File: src/rtl/syn_sram_arb_pkg.sv
// Purpose : shared types, constants and strobe decode for the SRAM arbiter slice.
// Latency : n/a (types, constants and a pure function only).
// Backpr. : n/a.
package syn_sram_arb_pkg;

  localparam int SRAM_ADDR_W = 18;
  localparam int SRAM_DATA_W = 16;
  localparam int SRAM_BE_W   = 2;
  localparam int SRAM_WAIT_W = 3;

  typedef enum logic [1:0] {
    IDLE = 2'd0,
    ACC  = 2'd1,
    END  = 2'd2
  } sram_arb_fsm_t;

  // Pin strobes grouped so they can be computed and registered as one word.
  typedef struct packed {
    logic ce_n;
    logic oe_n;
    logic we_n;
    logic lb_n;
    logic ub_n;
    logic dq_oe;
  } sram_strb_t;

  localparam sram_strb_t STRB_IDLE = '{
    ce_n:  1'b1,
    oe_n:  1'b1,
    we_n:  1'b1,
    lb_n:  1'b1,
    ub_n:  1'b1,
    dq_oe: 1'b0
  };

  // Strobe pattern for a given FSM state and access type.
  // END keeps ce_n, byte lanes and the pad drive for hold time but releases
  // oe_n/we_n. The pad is only driven on writes, and oe_n is only low on reads,
  // so the two can never overlap.
  function automatic sram_strb_t strb_decode(input sram_arb_fsm_t       st,
                                             input logic                wr,
                                             input logic [SRAM_BE_W-1:0] be);
    sram_strb_t s;
    s = STRB_IDLE;
    case (st)
      ACC: begin
        s.ce_n  = 1'b0;
        s.oe_n  = wr;
        s.we_n  = ~wr;
        s.lb_n  = ~be[0];
        s.ub_n  = ~be[1];
        s.dq_oe = wr;
      end
      END: begin
        s.ce_n  = 1'b0;
        s.lb_n  = ~be[0];
        s.ub_n  = ~be[1];
        s.dq_oe = wr;
      end
      default: s = STRB_IDLE;
    endcase
    return s;
  endfunction

endpackage

File: src/rtl/syn_sram_arb_rr_arb.sv
// Purpose : round-robin pick among agents 1..P_NUM_AGENTS-1 plus its pointer register.
// Latency : grant is combinational from req/pointer; pointer updates on the edge where adv is set.
// Backpr. : none; the caller decides when a pick is consumed by asserting adv.
// Ports   : clk_ir/rst_ih clock and sync active-high reset; req request vector
//           (agent 0 excluded); adv consume the current pick; gnt one-hot pick.
module syn_rr_arb #(
  parameter int P_NUM_AGENTS = 3
) (
  input  logic                    clk_ir,
  input  logic                    rst_ih,
  input  logic [P_NUM_AGENTS-1:1] req,
  input  logic                    adv,
  output logic [P_NUM_AGENTS-1:1] gnt
);

  localparam int PTR_W = $clog2(P_NUM_AGENTS);

  logic [PTR_W-1:0] ptr_q;
  logic             found;

  // First pass: lowest requester at or above the pointer. Second pass: wrap
  // around to the lowest requester overall.
  always_comb begin
    gnt   = '0;
    found = 1'b0;
    for (int i = 1; i < P_NUM_AGENTS; i++) begin
      if (!found && req[i] && (i >= int'(ptr_q))) begin
        gnt[i] = 1'b1;
        found  = 1'b1;
      end
    end
    for (int i = 1; i < P_NUM_AGENTS; i++) begin
      if (!found && req[i]) begin
        gnt[i] = 1'b1;
        found  = 1'b1;
      end
    end
  end

  // Pointer moves to winner+1, wrapping back to agent 1.
  always_ff @(posedge clk_ir) begin
    if (rst_ih) begin
      ptr_q <= PTR_W'(1);
    end else if (adv && found) begin
      for (int i = 1; i < P_NUM_AGENTS; i++) begin
        if (gnt[i]) begin
          ptr_q <= (i == P_NUM_AGENTS - 1) ? PTR_W'(1) : PTR_W'(i + 1);
        end
      end
    end
  end

endmodule

File: src/rtl/syn_sram_arb.sv
// Purpose : arbitrates agent word requests onto one async 256K x 16 SRAM with a fixed access cycle.
// Latency : gnt one cycle after the request is sampled; rd_valid 2+P_ACC_WAIT cycles after that sample.
// Backpr. : agents hold req/addr/data until the one-cycle gnt pulse; one access per 2+P_ACC_WAIT cycles.
// Ports   : clk_ir/rst_ih clock and sync active-high reset; agent_* packed per-agent
//           request side (req, wr, addr, wdata, be) with gnt/rd_valid one-hot pulses and
//           shared rd_data; sram_* pad side (addr, dq_o/dq_oe/dq_i, active-low strobes).
// Config  : define SYN_SRAM_ARB_RR_EN for round-robin among agents 1..N-1; default is
//           fixed priority. Agent 0 always wins when requesting.
module syn_sram_arb
  import syn_sram_arb_pkg::*;
#(
  parameter int P_NUM_AGENTS = 3,
  parameter int P_DATA_W     = SRAM_DATA_W,
  parameter int P_ADDR_W     = SRAM_ADDR_W,
  parameter int P_ACC_WAIT   = 1
) (
  input  logic                             clk_ir,
  input  logic                             rst_ih,
  input  logic [P_NUM_AGENTS-1:0]          agent_req,
  input  logic [P_NUM_AGENTS-1:0]          agent_wr,
  input  logic [P_NUM_AGENTS*P_ADDR_W-1:0] agent_addr,
  input  logic [P_NUM_AGENTS*P_DATA_W-1:0] agent_wdata,
  input  logic [P_NUM_AGENTS*2-1:0]        agent_be,
  output logic [P_NUM_AGENTS-1:0]          agent_gnt,
  output logic [P_NUM_AGENTS-1:0]          agent_rd_valid,
  output logic [P_DATA_W-1:0]              rd_data,
  output logic [P_ADDR_W-1:0]              sram_addr,
  output logic [P_DATA_W-1:0]              sram_dq_o,
  output logic                             sram_dq_oe,
  input  logic [P_DATA_W-1:0]              sram_dq_i,
  output logic                             sram_ce_n,
  output logic                             sram_oe_n,
  output logic                             sram_we_n,
  output logic                             sram_lb_n,
  output logic                             sram_ub_n
);

  localparam logic [SRAM_WAIT_W-1:0] ACC_LAST = SRAM_WAIT_W'(P_ACC_WAIT);

  sram_arb_fsm_t state_q, state_d;
  logic [SRAM_WAIT_W-1:0] wait_q, wait_d;

  logic                    any_req;
  logic                    arb_en;
  logic                    acc_done;
  logic [P_NUM_AGENTS-1:0] win_oh;

  // Winner's request fields, muxed from the packed agent buses.
  logic                    sel_wr;
  logic [P_ADDR_W-1:0]     sel_addr;
  logic [P_DATA_W-1:0]     sel_wdata;
  logic [1:0]              sel_be;

  // Registered copy of the accepted request; owns the pads for the access.
  logic                    wr_q;
  logic [P_ADDR_W-1:0]     addr_q;
  logic [P_DATA_W-1:0]     wdata_q;
  logic [1:0]              be_q;
  logic [P_NUM_AGENTS-1:0] own_q;

  logic                    wr_nxt;
  logic [1:0]              be_nxt;
  sram_strb_t              strb_d, strb_q;
  logic [P_NUM_AGENTS-1:0] gnt_d;
  logic [P_NUM_AGENTS-1:0] rdv_d;

  assign any_req  = |agent_req;
  // END arbitrates exactly like IDLE so pending work goes straight back to ACC.
  assign arb_en   = ((state_q == IDLE) || (state_q == END)) && any_req;
  assign acc_done = (state_q == ACC) && (wait_q == ACC_LAST);

  // ---------------------------------------------------------------------------
  // Winner selection
  // ---------------------------------------------------------------------------
`ifdef SYN_SRAM_ARB_RR_EN
  logic [P_NUM_AGENTS-1:1] rr_gnt;
  logic                    rr_adv;

  // Pointer only advances when a non-zero agent actually takes the grant.
  assign rr_adv = arb_en && !agent_req[0];

  syn_rr_arb #(
    .P_NUM_AGENTS(P_NUM_AGENTS)
  ) u_rr_arb (
    .clk_ir (clk_ir),
    .rst_ih (rst_ih),
    .req    (agent_req[P_NUM_AGENTS-1:1]),
    .adv    (rr_adv),
    .gnt    (rr_gnt)
  );

  always_comb begin
    if (agent_req[0]) begin
      win_oh = P_NUM_AGENTS'(1);
    end else begin
      win_oh = {rr_gnt, 1'b0};
    end
  end
`else
  logic fp_found;

  // Lowest requesting index wins; agent 0 naturally first.
  always_comb begin
    win_oh   = '0;
    fp_found = 1'b0;
    for (int i = 0; i < P_NUM_AGENTS; i++) begin
      if (!fp_found && agent_req[i]) begin
        win_oh[i] = 1'b1;
        fp_found  = 1'b1;
      end
    end
  end
`endif

  always_comb begin
    sel_wr    = 1'b0;
    sel_addr  = '0;
    sel_wdata = '0;
    sel_be    = '0;
    for (int i = 0; i < P_NUM_AGENTS; i++) begin
      if (win_oh[i]) begin
        sel_wr    = agent_wr[i];
        sel_addr  = agent_addr[i*P_ADDR_W +: P_ADDR_W];
        sel_wdata = agent_wdata[i*P_DATA_W +: P_DATA_W];
        sel_be    = agent_be[i*2 +: 2];
      end
    end
  end

  // ---------------------------------------------------------------------------
  // FSM: state register
  // ---------------------------------------------------------------------------
  always_ff @(posedge clk_ir) begin
    if (rst_ih) begin
      state_q <= IDLE;
      wait_q  <= '0;
    end else begin
      state_q <= state_d;
      wait_q  <= wait_d;
    end
  end

  // ---------------------------------------------------------------------------
  // FSM: next state
  // ---------------------------------------------------------------------------
  always_comb begin
    state_d = state_q;
    wait_d  = wait_q;
    case (state_q)
      IDLE: begin
        if (any_req) begin
          state_d = ACC;
          wait_d  = '0;
        end
      end
      ACC: begin
        if (wait_q == ACC_LAST) begin
          state_d = END;
        end else begin
          wait_d = wait_q + SRAM_WAIT_W'(1);
        end
      end
      END: begin
        if (any_req) begin
          state_d = ACC;
          wait_d  = '0;
        end else begin
          state_d = IDLE;
        end
      end
      default: begin
        state_d = IDLE;
        wait_d  = '0;
      end
    endcase
  end

  // ---------------------------------------------------------------------------
  // FSM: outputs. Strobes are decoded from the next state and registered so
  // the SRAM pins come straight off flops and never glitch.
  // ---------------------------------------------------------------------------
  always_comb begin
    wr_nxt = arb_en ? sel_wr : wr_q;
    be_nxt = arb_en ? sel_be : be_q;
    strb_d = strb_decode(state_d, wr_nxt, be_nxt);
    gnt_d  = arb_en ? win_oh : '0;
    rdv_d  = (acc_done && !wr_q) ? own_q : '0;
  end

  always_ff @(posedge clk_ir) begin
    if (rst_ih) begin
      strb_q         <= STRB_IDLE;
      agent_gnt      <= '0;
      agent_rd_valid <= '0;
      rd_data        <= '0;
      wr_q           <= 1'b0;
      addr_q         <= '0;
      wdata_q        <= '0;
      be_q           <= '0;
      own_q          <= '0;
    end else begin
      strb_q         <= strb_d;
      agent_gnt      <= gnt_d;
      agent_rd_valid <= rdv_d;
      if (arb_en) begin
        wr_q    <= sel_wr;
        addr_q  <= sel_addr;
        wdata_q <= sel_wdata;
        be_q    <= sel_be;
        own_q   <= win_oh;
      end
      // Pad data sampled on the edge that closes the last ACC cycle.
      if (acc_done && !wr_q) begin
        rd_data <= sram_dq_i;
      end
    end
  end

  assign sram_addr  = addr_q;
  assign sram_dq_o  = wdata_q;
  assign sram_ce_n  = strb_q.ce_n;
  assign sram_oe_n  = strb_q.oe_n;
  assign sram_we_n  = strb_q.we_n;
  assign sram_lb_n  = strb_q.lb_n;
  assign sram_ub_n  = strb_q.ub_n;
  assign sram_dq_oe = strb_q.dq_oe;

endmodule

File: config.mk
export PLATFORM = asap7
export DESIGN_NAME = syn_sram_arb
export DESIGN_NICKNAME = d
export VERILOG_FILES = /design/src/rtl/syn_sram_arb_pkg.sv /design/src/rtl/syn_sram_arb_rr_arb.sv /design/src/rtl/syn_sram_arb.sv
export SDC_FILE = /design/constraint.sdc
export NUM_CORES = 1
export LEC_CHECK = 0
export BUFFER_PORTS_ARGS = -buffer_cell BUFx2_ASAP7_75t_R
export CORE_MARGIN = 1.2
export CORE_UTILIZATION = 40
export CORNER = BC
export DETAILED_ROUTE_END_ITERATION = 10
export GPL_TIMING_DRIVEN = 1
export PLACE_DENSITY = 0.81
export SLEW_MARGIN = 0
export SYNTH_ARGS = -nofsm -noshare
export SYNTH_HDL_FRONTEND = slang
export SYNTH_SLANG_ARGS = --single-unit
File: constraint.sdc
# times in ps, capacitances in fF
create_clock -name clk_ir -period 203 [get_ports clk_ir]
set_input_delay 10.15 -clock clk_ir [delete_from_list [all_inputs] [get_ports clk_ir]]
set_output_delay 10.15 -clock clk_ir [all_outputs]
set_load 1 [all_outputs]
Yosys cells after proc, flatten, opt, wreduce, memory -nomap -nowiden --
Cells that the tools add are included.
Storage, ports and cells: flip-flop bits (word level) 73, input port bits 132, logic and storage cells 75
Cells by class: add/subtract/negate cells 1, equality and inequality tests 7, multiplexer cells 26, bitwise logic cells 7, reductions and logical operators 18
Operator list (number):
- 2-to-1 mux 18 bit | 3
- 2-to-1 mux 16 bit | 3
- 2-to-1 mux 2 bit | 6
- OR reduction 2 bit | 6
- 2-to-1 mux 1 bit | 10
- NOT 1 bit | 7
- 2-to-1 mux 3 bit | 2
- case mux 2 bit (3 select lines) | 1
- case mux 3 bit (2 select lines) | 1
- logical AND 1 bit | 5
- equality test 2 x 1 -> 1 bit (second input constant) | 2
- equality test 2 bit (second input constant) | 2
- adder 3 x 1 -> 3 bit (second input constant) | 1
- equality test 3 x 1 -> 1 bit (second input constant) | 1
- zero test 1 bit | 3
- OR reduction 3 bit | 1
- zero test 2 bit | 1
- != test 2 x 1 -> 1 bit (second input constant) | 1
- != test 2 bit (second input constant) | 1
- AND reduction 2 bit | 1
- logical OR 1 bit | 1

Longest topological paths before layout --
Gate-level depths: netlist of run 1.
depth in word-level cells 10, gate-level depth with buffers 6

Worst setup path before layout of run 1 --
OpenSTA, ideal clock, no wires.
kind register to register, from reg wait_q[2], to reg rd_data[11], library setup time 15.2 ps, arrival 154.7 ps, required time 187.8 ps, slack 33.1 ps, cell stages (with the launch flop) 7, period minus slack after synthesis 169.9 ps, path through DFFHQNx1 > NAND2x2 > OR5x1 > BUFx6f > BUFx6f > NAND2x1 > OA211x2
Between the ends: cells in the longest elaborated chain, start to end 3
RTL lines:
- from (decl) | line syn_sram_arb.sv:41 | logic [SRAM_WAIT_W-1:0] wait_q, wait_d;
- from (signal assigned) | line syn_sram_arb.sv:139 | wait_q <= wait_d;
- equality test 3 x 1 -> 1 bit | line syn_sram_arb.sv:70 | assign acc_done = (state_q == ACC) && (wait_q == ACC_LAST);
- logical AND 1 bit | line syn_sram_arb.sv:70
- logical AND 1 bit | line syn_sram_arb.sv:213 | if (acc_done && !wr_q) begin
- to (signal assigned) | line syn_sram_arb.sv:214 | rd_data <= sram_dq_i;
- to (decl) | line syn_sram_arb.sv:26 | output logic [P_DATA_W-1:0] rd_data,
Every way passes these cells. A chain may end at the register's enable or synchronous reset.

Worst setup path after layout of run 1 --
from reg state_q[0], to reg addr_q[16], in the netlist sram_addr[16]
Between the ends: cells in the longest elaborated chain, start to end 3
RTL lines:
- from (decl) | line syn_sram_arb.sv:40 | sram_arb_fsm_t state_q, state_d;
- from (signal assigned) | line syn_sram_arb.sv:138 | state_q <= state_d;
- equality test 2 bit / zero test 2 bit (equally long branches) | line syn_sram_arb.sv:69 | assign arb_en = ((state_q == IDLE) || (state_q == END)) && any_req;
- logical OR 1 bit * | line syn_sram_arb.sv:69
- logical AND 1 bit * | line syn_sram_arb.sv:69
- to (signal assigned) | line syn_sram_arb.sv:207 | addr_q <= sel_addr;
- to (decl) | line syn_sram_arb.sv:56 | logic [P_ADDR_W-1:0] addr_q;
Every way passes the cells marked *; elsewhere a longest branch is shown, timed or not.

==> results by group, run 1 <==
Global route
  – Overflow after GRT: 0
  – First-pass GRT wire length: 2340 microns
  – Total GRT Usage: 0.0986
  – Vias in the first global route: 5033
  – Largest net degree at the start of global routing: 35

Synth
  – Main area contributors after synthesis: DFFHQNx1 (43%), AO221x1 (9.9%), AO32x1 (8.0%)
  – Syn Nets: 510
  – Synth warn: 1
  – Mapped Area: 49.8 sq um
  – Cell taking the most area after synthesis: DFFHQNx1
  – Mean post-synth cell area: 0.132 sq um
  – Synth Flop Type: DFFHQNx1
  – Ys async rst share: 0
  – Sequential-to-total area share from yosys stat: 0.427
  – Synth top area share: 0.427
  – #FFs+latches synth: 73
  – Unique masters post-synth: 31
  – Syn Inst Count: 378

Timing
  – FMAX: 5290 MHz
  – Clk_skew: 2.93 ps
  – Slew headroom: 0.692
  – Slew @ Worst Pin: 98.4 ps
  – Setup violations, final: 0
  – Unrepaired setup endpoints after global routing: false
  – Slew Viols, Final: 0
  – Fin. Hold Viols: 0
  – Fin crit period: 189 ps
  – Final setup TNS: 0 ps
  – Final period utilization: 0.931

Route
  – Detailed Route WL: 1560 microns
  – Drt via density: 6.65
  – Initial DRC Count: 133
  – Routed via count: 5222
  – Post-DR wirelength/cell: 1.99 microns
  – # DRC: 0
  – Drt pass-1 iters: 6
  – Post-route ant nets: 0

CTS
  – TritonCTS Buffers: 9
  – Clk pin slew, worst setup/hold paths: 18 ps
  – CTS max path bufs: 2
  – Clock latency on the worst-skew pair: 48 ps
  – CTS tree: built
  – Clk sinks: 73
  – Clk root buf: BUFx4
  – # H-tree levels: 3

Layout
  – Area Overhead vs Synth: 54.1%
  – Share of cells above drive strength 1: 0.616
  – N_diodes: 0
  – Final instance area: 76.8 sq um
  – Total of fill cells in the finished design: 575
  – Post-layout net count: 832

Worst setup path
  – Terminus of the critical flop-to-flop path: sram_addr[16]
  – Critical Path AT: 229 ps
  – Critical Path RT: 243 ps
  – CP Capture Type: flop
  – Startpoint Class: flop
  – R2R depth: 5
  – R2R Path Start: state_q[0]
  – R2R Setup Slk: 14 ps
  – Worst setup path category: reg -> reg
  – Crit path max fanout: 34

Min path
  – Hold path depth: 3
  – Hold WC Path Type: in -> reg
  – Hold EP: agent_gnt[0]
  – Hold path start: agent_req[0]

Pwr
  – Switching part of the total: 0.255
  – Leakage: 43.6 nW
  – Worst vdd ir: 10.7 mV
  – Psw: 0.370 mW
  – Pwr/cell area: 18900 nW/um^2
  – Gate power share: 0.254
  – Sequential power share: 0.426
  – Pint: 1.08 mW
  – Clk pwr share: 0.320

Floorplanning
  – Core area: 120 sq um
  – Initial Utilization: 0.417
  – Chip Width: 13.6 microns
  – Die area: 184 sq um
  – # rows: 40
  – # IOs: 194
  – Die height: 13.6 microns

Placed design
  – Dpl hpwl: 1060 microns
  – GP Congestion: 0.548
  – Area after DPL: 64.0 sq um
  – PortBufs: 193

Job
  – Max cap viols: 0

Run status
  – Outcome: finished, final reports clean
## cells in the mapped netlist (5+ instances only)
master and n:
DFFHQNx1 73, INVx1 70, OA21x2 36, AO221x1 34, AO32x1 34, BUFx2 25, NAND2x1 20, OA211x2 20
AO21x1 11, BUFx3 7, NOR2x1 7, AOI21x1 6, AND2x2 5, AND3x1 5
## registers in the layout, indices dropped and copies added, names as in the netlist, 2 cells and up
name and cells:
sram_dq_o 16, agent_rd_valid 3, wait_q 3, be_q 2, rd_data 16, agent_gnt 3, own_q 3, state_q 2
sram_addr 18
## layout make-up
cell class                      count  area [sq um]  share of cell area
Tap cell                           80          2.33              0.0304
Clock buffer                       14          2.06              0.0268
Inverter                           72          3.18              0.0414
Clock inverter                      2         0.146             0.00190
Multi-Input combinational cell    197          22.3               0.290
Timing Repair Buffer              347          25.5               0.332
Sequential cell                    73          21.3               0.277
## worst max path at each step
| stage | startpoint | end | slack (ps) | cells past startpoint |
|---|---|---|---|---|
| global route | state_q[0] | sram_addr[16] | 12 | 5 |
| detailed placement | agent_req[1] | sram_addr[17] | 23 | 5 |
| CTS | state_q[0] | sram_addr[16] | 27 | 5 |
| floorplan | wait_q[2] | rd_data[11] | 33 | 6 |
| finish | state_q[0] | sram_addr[16] | 14 | 5 |
| global placement | agent_req[1] | sram_dq_o[14] | 29 | 5 |
## placed cells by master, fill, tap and decap left out
cell / instances
OR2x2: 3
AO21x1: 11
INVx2: 2
OAI21x1: 1
AND5x1: 1
AO32x1: 34
NOR2x1: 7
OR3x1: 3
AO221x1: 34
INVx1: 70
AND2x2: 5
OA31x2: 1
OR5x1: 1
AOI211x1: 1
NAND2x1: 20
BUFx24: 1
OA211x2: 20
OA221x2: 1
NAND2x2: 1
DFFHQNx1: 73
AOI21x1: 6
BUFx2: 339
OAI22x1: 2
BUFx12: 2
OA33x2: 1
INVx3: 2
OA21x2: 36
BUFx4f: 2
XNOR2x2: 1
BUFx3: 6
BUFx4: 9
AND3x1: 5
OR4x1: 2
BUFx6f: 2
## through the flow
stage / hold slack (ps) / cells / util / power [mW] / setup slack [ps]
detailed placement: 31.0 / 623 / 0.535 / 0.922 / 23.4
CTS: -7.53 / 768 / 0.632 / 1.44 / 27.0
global placement: 31.0 / 623 / 0.535 / 0.918 / 29.4
finish: 2.19 / 785 / 0.642 / 1.45 / 14.0
global route: 0.440 / 785 / 0.642 / 1.49 / 12.2
floorplan: 14.3 / 378 / - / 0.817 / 33.1
## cells by family after synthesis
logic type | count (synthesis) | synth area share
flops | 73 | 0.427
compound gates | 148 | 0.357
xor+xnor | 1 | 0.00322
buf+inv | 108 | 0.126
simple gates | 48 | 0.0872
## per-layer routing
layer | track usage | share of wire | up-vias | routed length (microns)
M1 | - | - | 2004 | -
M2 | 0.199 | 0.30 | 2584 | 469
M3 | 0.193 | 0.47 | 491 | 728
M4 | 0.0368 | 0.13 | 143 | 195
M5 | 0.0562 | 0.11 | 0 | 167
M6 | 0 | 0 | 0 | 0
M7 | 0 | 0 | - | 0
## power groups by stage
stage	combinational, mW	clock, mW	sequential, mW
after detailed placement	0.286	0	0.637
after global routing	0.382	0.485	0.619
after floorplan	0.182	0	0.635
final	0.368	0.464	0.618
after CTS	0.354	0.470	0.618
after global placement	0.282	0	0.636
## repair_timing
| item | in CTS | in global routing |
|---|---|---|
| hold endpoints to repair | 64 | 7 |
| resized for setup | 0 | 0 |
| hold buffers | 129 | 17 |
| setup buffers | 0 | 0 |
## critical path, stage by stage, from the launching register on
cell and delay [ps]:
DFFHQNx1 49, OA31x2 36, NOR2x1 9, BUFx3 27
AO32x1 30, BUFx2 14
No activity file was read; power rests on OpenSTA's default activity.
==> run 2, diff against run 1 <==
--- a/config.mk
+++ b/config.mk
@@ -9,6 +9,7 @@
 export CORE_MARGIN = 1.2
 export CORE_UTILIZATION = 40
 export CORNER = BC
+export CTS_BUF_LIST = BUFx4_ASAP7_75t_R BUFx8_ASAP7_75t_R
 export DETAILED_ROUTE_END_ITERATION = 10
 export GPL_TIMING_DRIVEN = 1
 export PLACE_DENSITY = 0.81
==> run 2 against run 1 <==
  * Routed wire length down 1.3%
  * Design area down 0.85%
  * Worst setup slack improved by 1.6 ps
  * Via count is 0.90% lower
  * Utilization shrank 0.55 points
  * Sequential power hardly changed
  * First-iteration DRC count rose by 19%
  * Clock skew decreased by 0.23 ps
  * Critical path depth did not move
  * Global-route usage hardly changed
==> results by group, run 2 (synthesis gave the netlist of run 1 again) <==
Run status
  – Outcome: finished, final reports clean

Layout
  – Largest register FFs: 18
  – N_diodes: 0
  – Multi-input logic area: 22.3 sq um
  – Most common cell after layout, fill and taps aside: BUFx2
  – Share of cells above drive strength 1: 0.615
  – Most frequent cells in the layout: BUFx2 (338), DFFHQNx1 (73), INVx1 (70)
  – Fin util: 0.637
  – Total of fill cells in the finished design: 575
  – Area Overhead vs Synth: 52.8%
  – Post-layout net count: 831
  – Sequential Area: 21.3 sq um

Global route
  – First-pass GRT wire length: 2350 microns
  – Vias in the first global route: 5086
  – Largest net degree at the start of global routing: 35
  – Overflow after GRT: 0
  – Total GRT Usage: 0.0988

Timing
  – Final setup TNS: 0 ps
  – Setup violations, final: 0
  – Slew headroom: 0.690
  – Unrepaired setup endpoints after global routing: false
  – Fin crit period: 187 ps
  – Fin. Hold Viols: 0
  – Slew @ Worst Pin: 99.2 ps
  – Slew Viols, Final: 0
  – Clk_skew: 2.70 ps
  – Final period utilization: 0.923
  – FMAX: 5340 MHz

Route
  – DRT M2 WL: 475 microns
  – Detailed Route WL: 1540 microns
  – Drt via density: 6.60
  – Drt pass-1 iters: 5
  – Initial DRC Count: 158
  – Post-DR wirelength/cell: 1.96 microns
  – Routed via count: 5175
  – Post-route ant nets: 0
  – M3 Wirelength: 700 microns
  – DR WL M4: 187 microns
  – # DRC: 0

Job
  – Max cap viols: 0

CTS
  – Clk pin slew, worst setup/hold paths: 18 ps
  – # H-tree levels: 3
  – Clock latency on the worst-skew pair: 47 ps
  – CTS tree: built
  – Hold-fix buffers, CTS: 130
  – Clk root buf: BUFx4
  – CTS resizes: 0
  – TritonCTS Buffers: 9
  – CTS max path bufs: 2
  – Setup bufs post-CTS: 0
  – Clk sinks: 73

Floorplanning
  – # rows: 40
  – Core area: 120 sq um
  – # IOs: 194
  – Chip Width: 13.6 microns
  – Die height: 13.6 microns
  – Initial Utilization: 0.417
  – Die area: 184 sq um

Worst setup path
  – Critical Path RT: 242 ps
  – CP peak stage delay: 49 ps
  – CP cell instances: OA31x2, NOR2x1, BUFx3, AO32x1, BUFx2
  – Worst path slowest cell: DFFHQNx1
  – Worst setup path category: reg -> reg
  – CP Capture Type: flop
  – Crit path max fanout: 34
  – Critical Path AT: 227 ps
  – Startpoint Class: flop

Min path
  – Hold WC Path Type: in -> reg

Placed design
  – Dpl hpwl: 1060 microns
  – PortBufs: 193
  – GP Congestion: 0.548

Pwr
  – Pwr/cell area: 17600 nW/um^2
  – Worst vdd ir: 10.1 mV
  – Leakage: 42.9 nW
run 2: changes by cell type in the layout (fill, tap and decap cells not counted), sizes merged:
cell / delta
BUF: -4
INV: +3
run 2: area by class of cell:
type	instances	share of cell area
Clock buffer	11	0.0167
Sequential cell	73	0.280
Inverter	72	0.0417
Tap cell	80	0.0306
Timing Repair Buffer	346	0.334
Clock inverter	5	0.00460
Multi-Input combinational cell	197	0.293
run 2: where the power goes:
group / switching, mW / internal [mW] / total (mW)
registers: 0.0181 / 0.600 / 0.618
logic: 0.152 / 0.214 / 0.366
clock network: 0.197 / 0.161 / 0.358
total: 0.367 / 0.975 / 1.34
run 2: metrics by stage:
step,worst slack [ps],instance area [sq um],power (mW),hold slack [ps],cells
floorplan,33.1,49.8,0.817,14.3,378
global placement,29.4,64.0,0.918,31.0,623
detailed placement,23.4,64.0,0.922,31.0,623
CTS,27.7,75.1,1.34,-7.35,769
global route,13.1,76.2,1.38,0.378,784
finish,15.6,76.2,1.34,2.20,784
run 2: layer usage:
layer,share of wire,up-vias,GRT usage
M3,0.45,462,0.191
M5,0.11,0,0.0643
M2,0.31,2568,0.200
M1,-,2002,-
M6,0,0,0
M7,0,-,0
M4,0.12,143,0.0316
run 2: critical path, delay by kind of cell, from the launching register on:
family / cells / cell delay [ps]
compound gates: 2 / 65
buf+inv: 2 / 40
flops: 1 / 49
simple gates: 1 / 9
run 2: worst paths after layout:
check                from                 to  depth (start not counted)  slack [ps]
min          agent_req[0]       agent_gnt[0]                          3           2
max reg2reg    state_q[0]      sram_addr[10]                          5          16
min reg2reg      own_q[0]  agent_rd_valid[0]                          1          39
max            state_q[0]      sram_addr[10]                          5          16
==> run 3, diff against run 2 <==
--- a/config.mk
+++ b/config.mk
@@ -6,6 +6,7 @@
 export NUM_CORES = 1
 export LEC_CHECK = 0
 export BUFFER_PORTS_ARGS = -buffer_cell BUFx2_ASAP7_75t_R
+export CORE_ASPECT_RATIO = 1.4
 export CORE_MARGIN = 1.2
 export CORE_UTILIZATION = 40
 export CORNER = BC
@@ -13,6 +14,7 @@
 export DETAILED_ROUTE_END_ITERATION = 10
 export GPL_TIMING_DRIVEN = 1
 export PLACE_DENSITY = 0.81
+export SETUP_SLACK_MARGIN = 20.0
 export SLEW_MARGIN = 0
 export SYNTH_ARGS = -nofsm -noshare
 export SYNTH_HDL_FRONTEND = slang
==> run 3 against run 2 <==
  * Non-clock buffer count increased by 2
  * Fmax grew 6.3%
  * Via count is 1.2% lower
  * Sequential power barely moved
  * Global-route usage increased by 0.12 points
  * Count of clock-buffer cells in the layout is 1 higher
  * Die area rose by 0.41%
  * Cell count increased by 2.3%
  * Power rose by 1.5%
  * Routed wire length increased by 0.19%
==> results by group, run 3 (synthesis gave the netlist of run 1 again) <==
Layout
  – Share of cells above drive strength 1: 0.616
  – N_diodes: 0
  – Final instance area: 76.9 sq um
  – Fin util: 0.635
  – Most common cell after layout, fill and taps aside: BUFx2
  – Post-layout net count: 833
  – Most frequent cells in the layout: BUFx2 (336), DFFHQNx1 (73), INVx1 (70)
  – Area Overhead vs Synth: 54.3%
  – Largest register FFs: 18

Route
  – Drt via density: 6.38
  – Initial DRC Count: 103
  – # DRC: 0
  – Routed via count: 5115
  – Drt pass-1 iters: 4
  – Post-route ant nets: 0
  – Detailed Route WL: 1540 microns
  – Post-DR wirelength/cell: 1.92 microns

Timing
  – Final period utilization: 0.869
  – Unrepaired setup endpoints after global routing: false
  – Slew headroom: 0.719
  – Slew Viols, Final: 0
  – Final setup TNS: 0 ps
  – Slew @ Worst Pin: 89.8 ps
  – Fin crit period: 176 ps
  – FMAX: 5670 MHz
  – Setup violations, final: 0
  – Fin. Hold Viols: 0
  – Clk_skew: 2.88 ps

Pwr
  – Switching part of the total: 0.268
  – Worst vdd ir: 5.43 mV
  – Pwr/cell area: 17700 nW/um^2
  – Psw: 0.365 mW
  – Leakage: 43.1 nW
  – Pint: 0.996 mW
  – Tot Pwr: 1.36 mW
  – Clk pwr share: 0.277
  – Gate power share: 0.270
  – Sequential power share: 0.454

Min path
  – Hold EP: sram_we_n
  – Hold path start: agent_wr[1]
  – Hold WC Path Type: in -> reg
  – Hold path depth: 4

Placed design
  – GP Congestion: 0.600
  – Area after DPL: 64.6 sq um
  – Dpl hpwl: 1050 microns
  – PortBufs: 193

CTS
  – CTS max path bufs: 2
  – Clk sinks: 73
  – CTS tree: built
  – # H-tree levels: 3
  – Clk pin slew, worst setup/hold paths: 18 ps
  – Clk root buf: BUFx4
  – TritonCTS Buffers: 9
  – Clock latency on the worst-skew pair: 47 ps

Global route
  – Total GRT Usage: 0.100
  – First-pass GRT wire length: 2390 microns
  – Overflow after GRT: 0
  – Largest net degree at the start of global routing: 35
  – Vias in the first global route: 5148

Run status
  – Outcome: finished, final reports clean

Worst setup path
  – R2R Path Start: state_q[0]
  – R2R Setup Slk: 27 ps
  – Critical Path AT: 216 ps
  – Critical Path RT: 242 ps
  – CP Capture Type: flop
  – Terminus of the critical flop-to-flop path: sram_addr[17]
  – Crit path max fanout: 34
  – Worst setup path category: reg -> reg
  – Startpoint Class: flop
  – Worst setup path start: state_q[0]
  – R2R depth: 5

Floorplanning
  – Die height: 15.6 microns
  – Chip Width: 11.8 microns
  – Initial Utilization: 0.412
  – Die area: 185 sq um
  – # rows: 48
  – Core area: 121 sq um
  – # IOs: 194

Job
  – Max cap viols: 0
==> run 3: cell count changes in the layout (fill, tap and decap cells not counted), sizes merged <==
cell,change
BUF,+3
INV,-1
==> run 3: through the flow <==
step	setup WS (ps)	hold slack, ps	instances
floorplan	33.1	14.3	378
detailed placement	28.4	30.3	642
CTS	23.6	-6.72	790
finish	26.6	1.21	802
global placement	30.0	29.8	642
global route	21.9	0.686	802
==> run 3: worst max-delay path by stage <==
stage,end,slack (ps),cells past startpoint
2_1_floorplan,rd_data[11],33,6
3_3_place_gp,agent_rd_valid[2],30,5
3_5_place_dp,agent_rd_valid[2],28,5
4_1_cts,sram_addr[5],24,5
5_1_grt,agent_rd_valid[2],22,5
6_report,sram_addr[17],27,5
==> run 3: what timing repair did <==
item / 4_1_cts / 5_1_grt
hold endpoints to repair: 64 / 6
hold buffers: 132 / 11
endpoints found under the setup margin: 0 / 28
resized for setup: 0 / 0
setup buffers: 0 / 1
==> run 3: final cells by class <==
class	instances	area, sq um
clock buffer	12	1.44
clock inverter	4	0.306
fill	612	44.2
inverter	72	3.18
multi-input combinational	197	22.3
sequential	73	21.3
tap	96	2.80
timing repair buffer	348	25.6
==> run 3: power by group through the flow <==
stage	logic (mW)	registers (mW)	clock network [mW]
floorplan	0.182	0.635	0
global placement	0.283	0.636	0
detailed placement	0.286	0.637	0
CTS	0.355	0.618	0.380
global route	0.384	0.619	0.396
finish	0.367	0.618	0.376
==> run 3: metal layers <==
metal / vias to the layer above / global-route usage / routed length, microns
M5: 0 / 0.0501 / 119
M7: - / 0 / 0
M1: 2006 / - / -
M3: 453 / 0.210 / 753
M4: 128 / 0.0500 / 224
M2: 2528 / 0.178 / 445
M6: 0 / 0 / 0
==> run 3: worst max-delay path, cell delays in order, from the launching register on <==
cell	delay (ps)
DFFHQNx1	47
OA31x2	31
NOR2x1	8
BUFx3	29
AO32x1	28
BUFx2	14
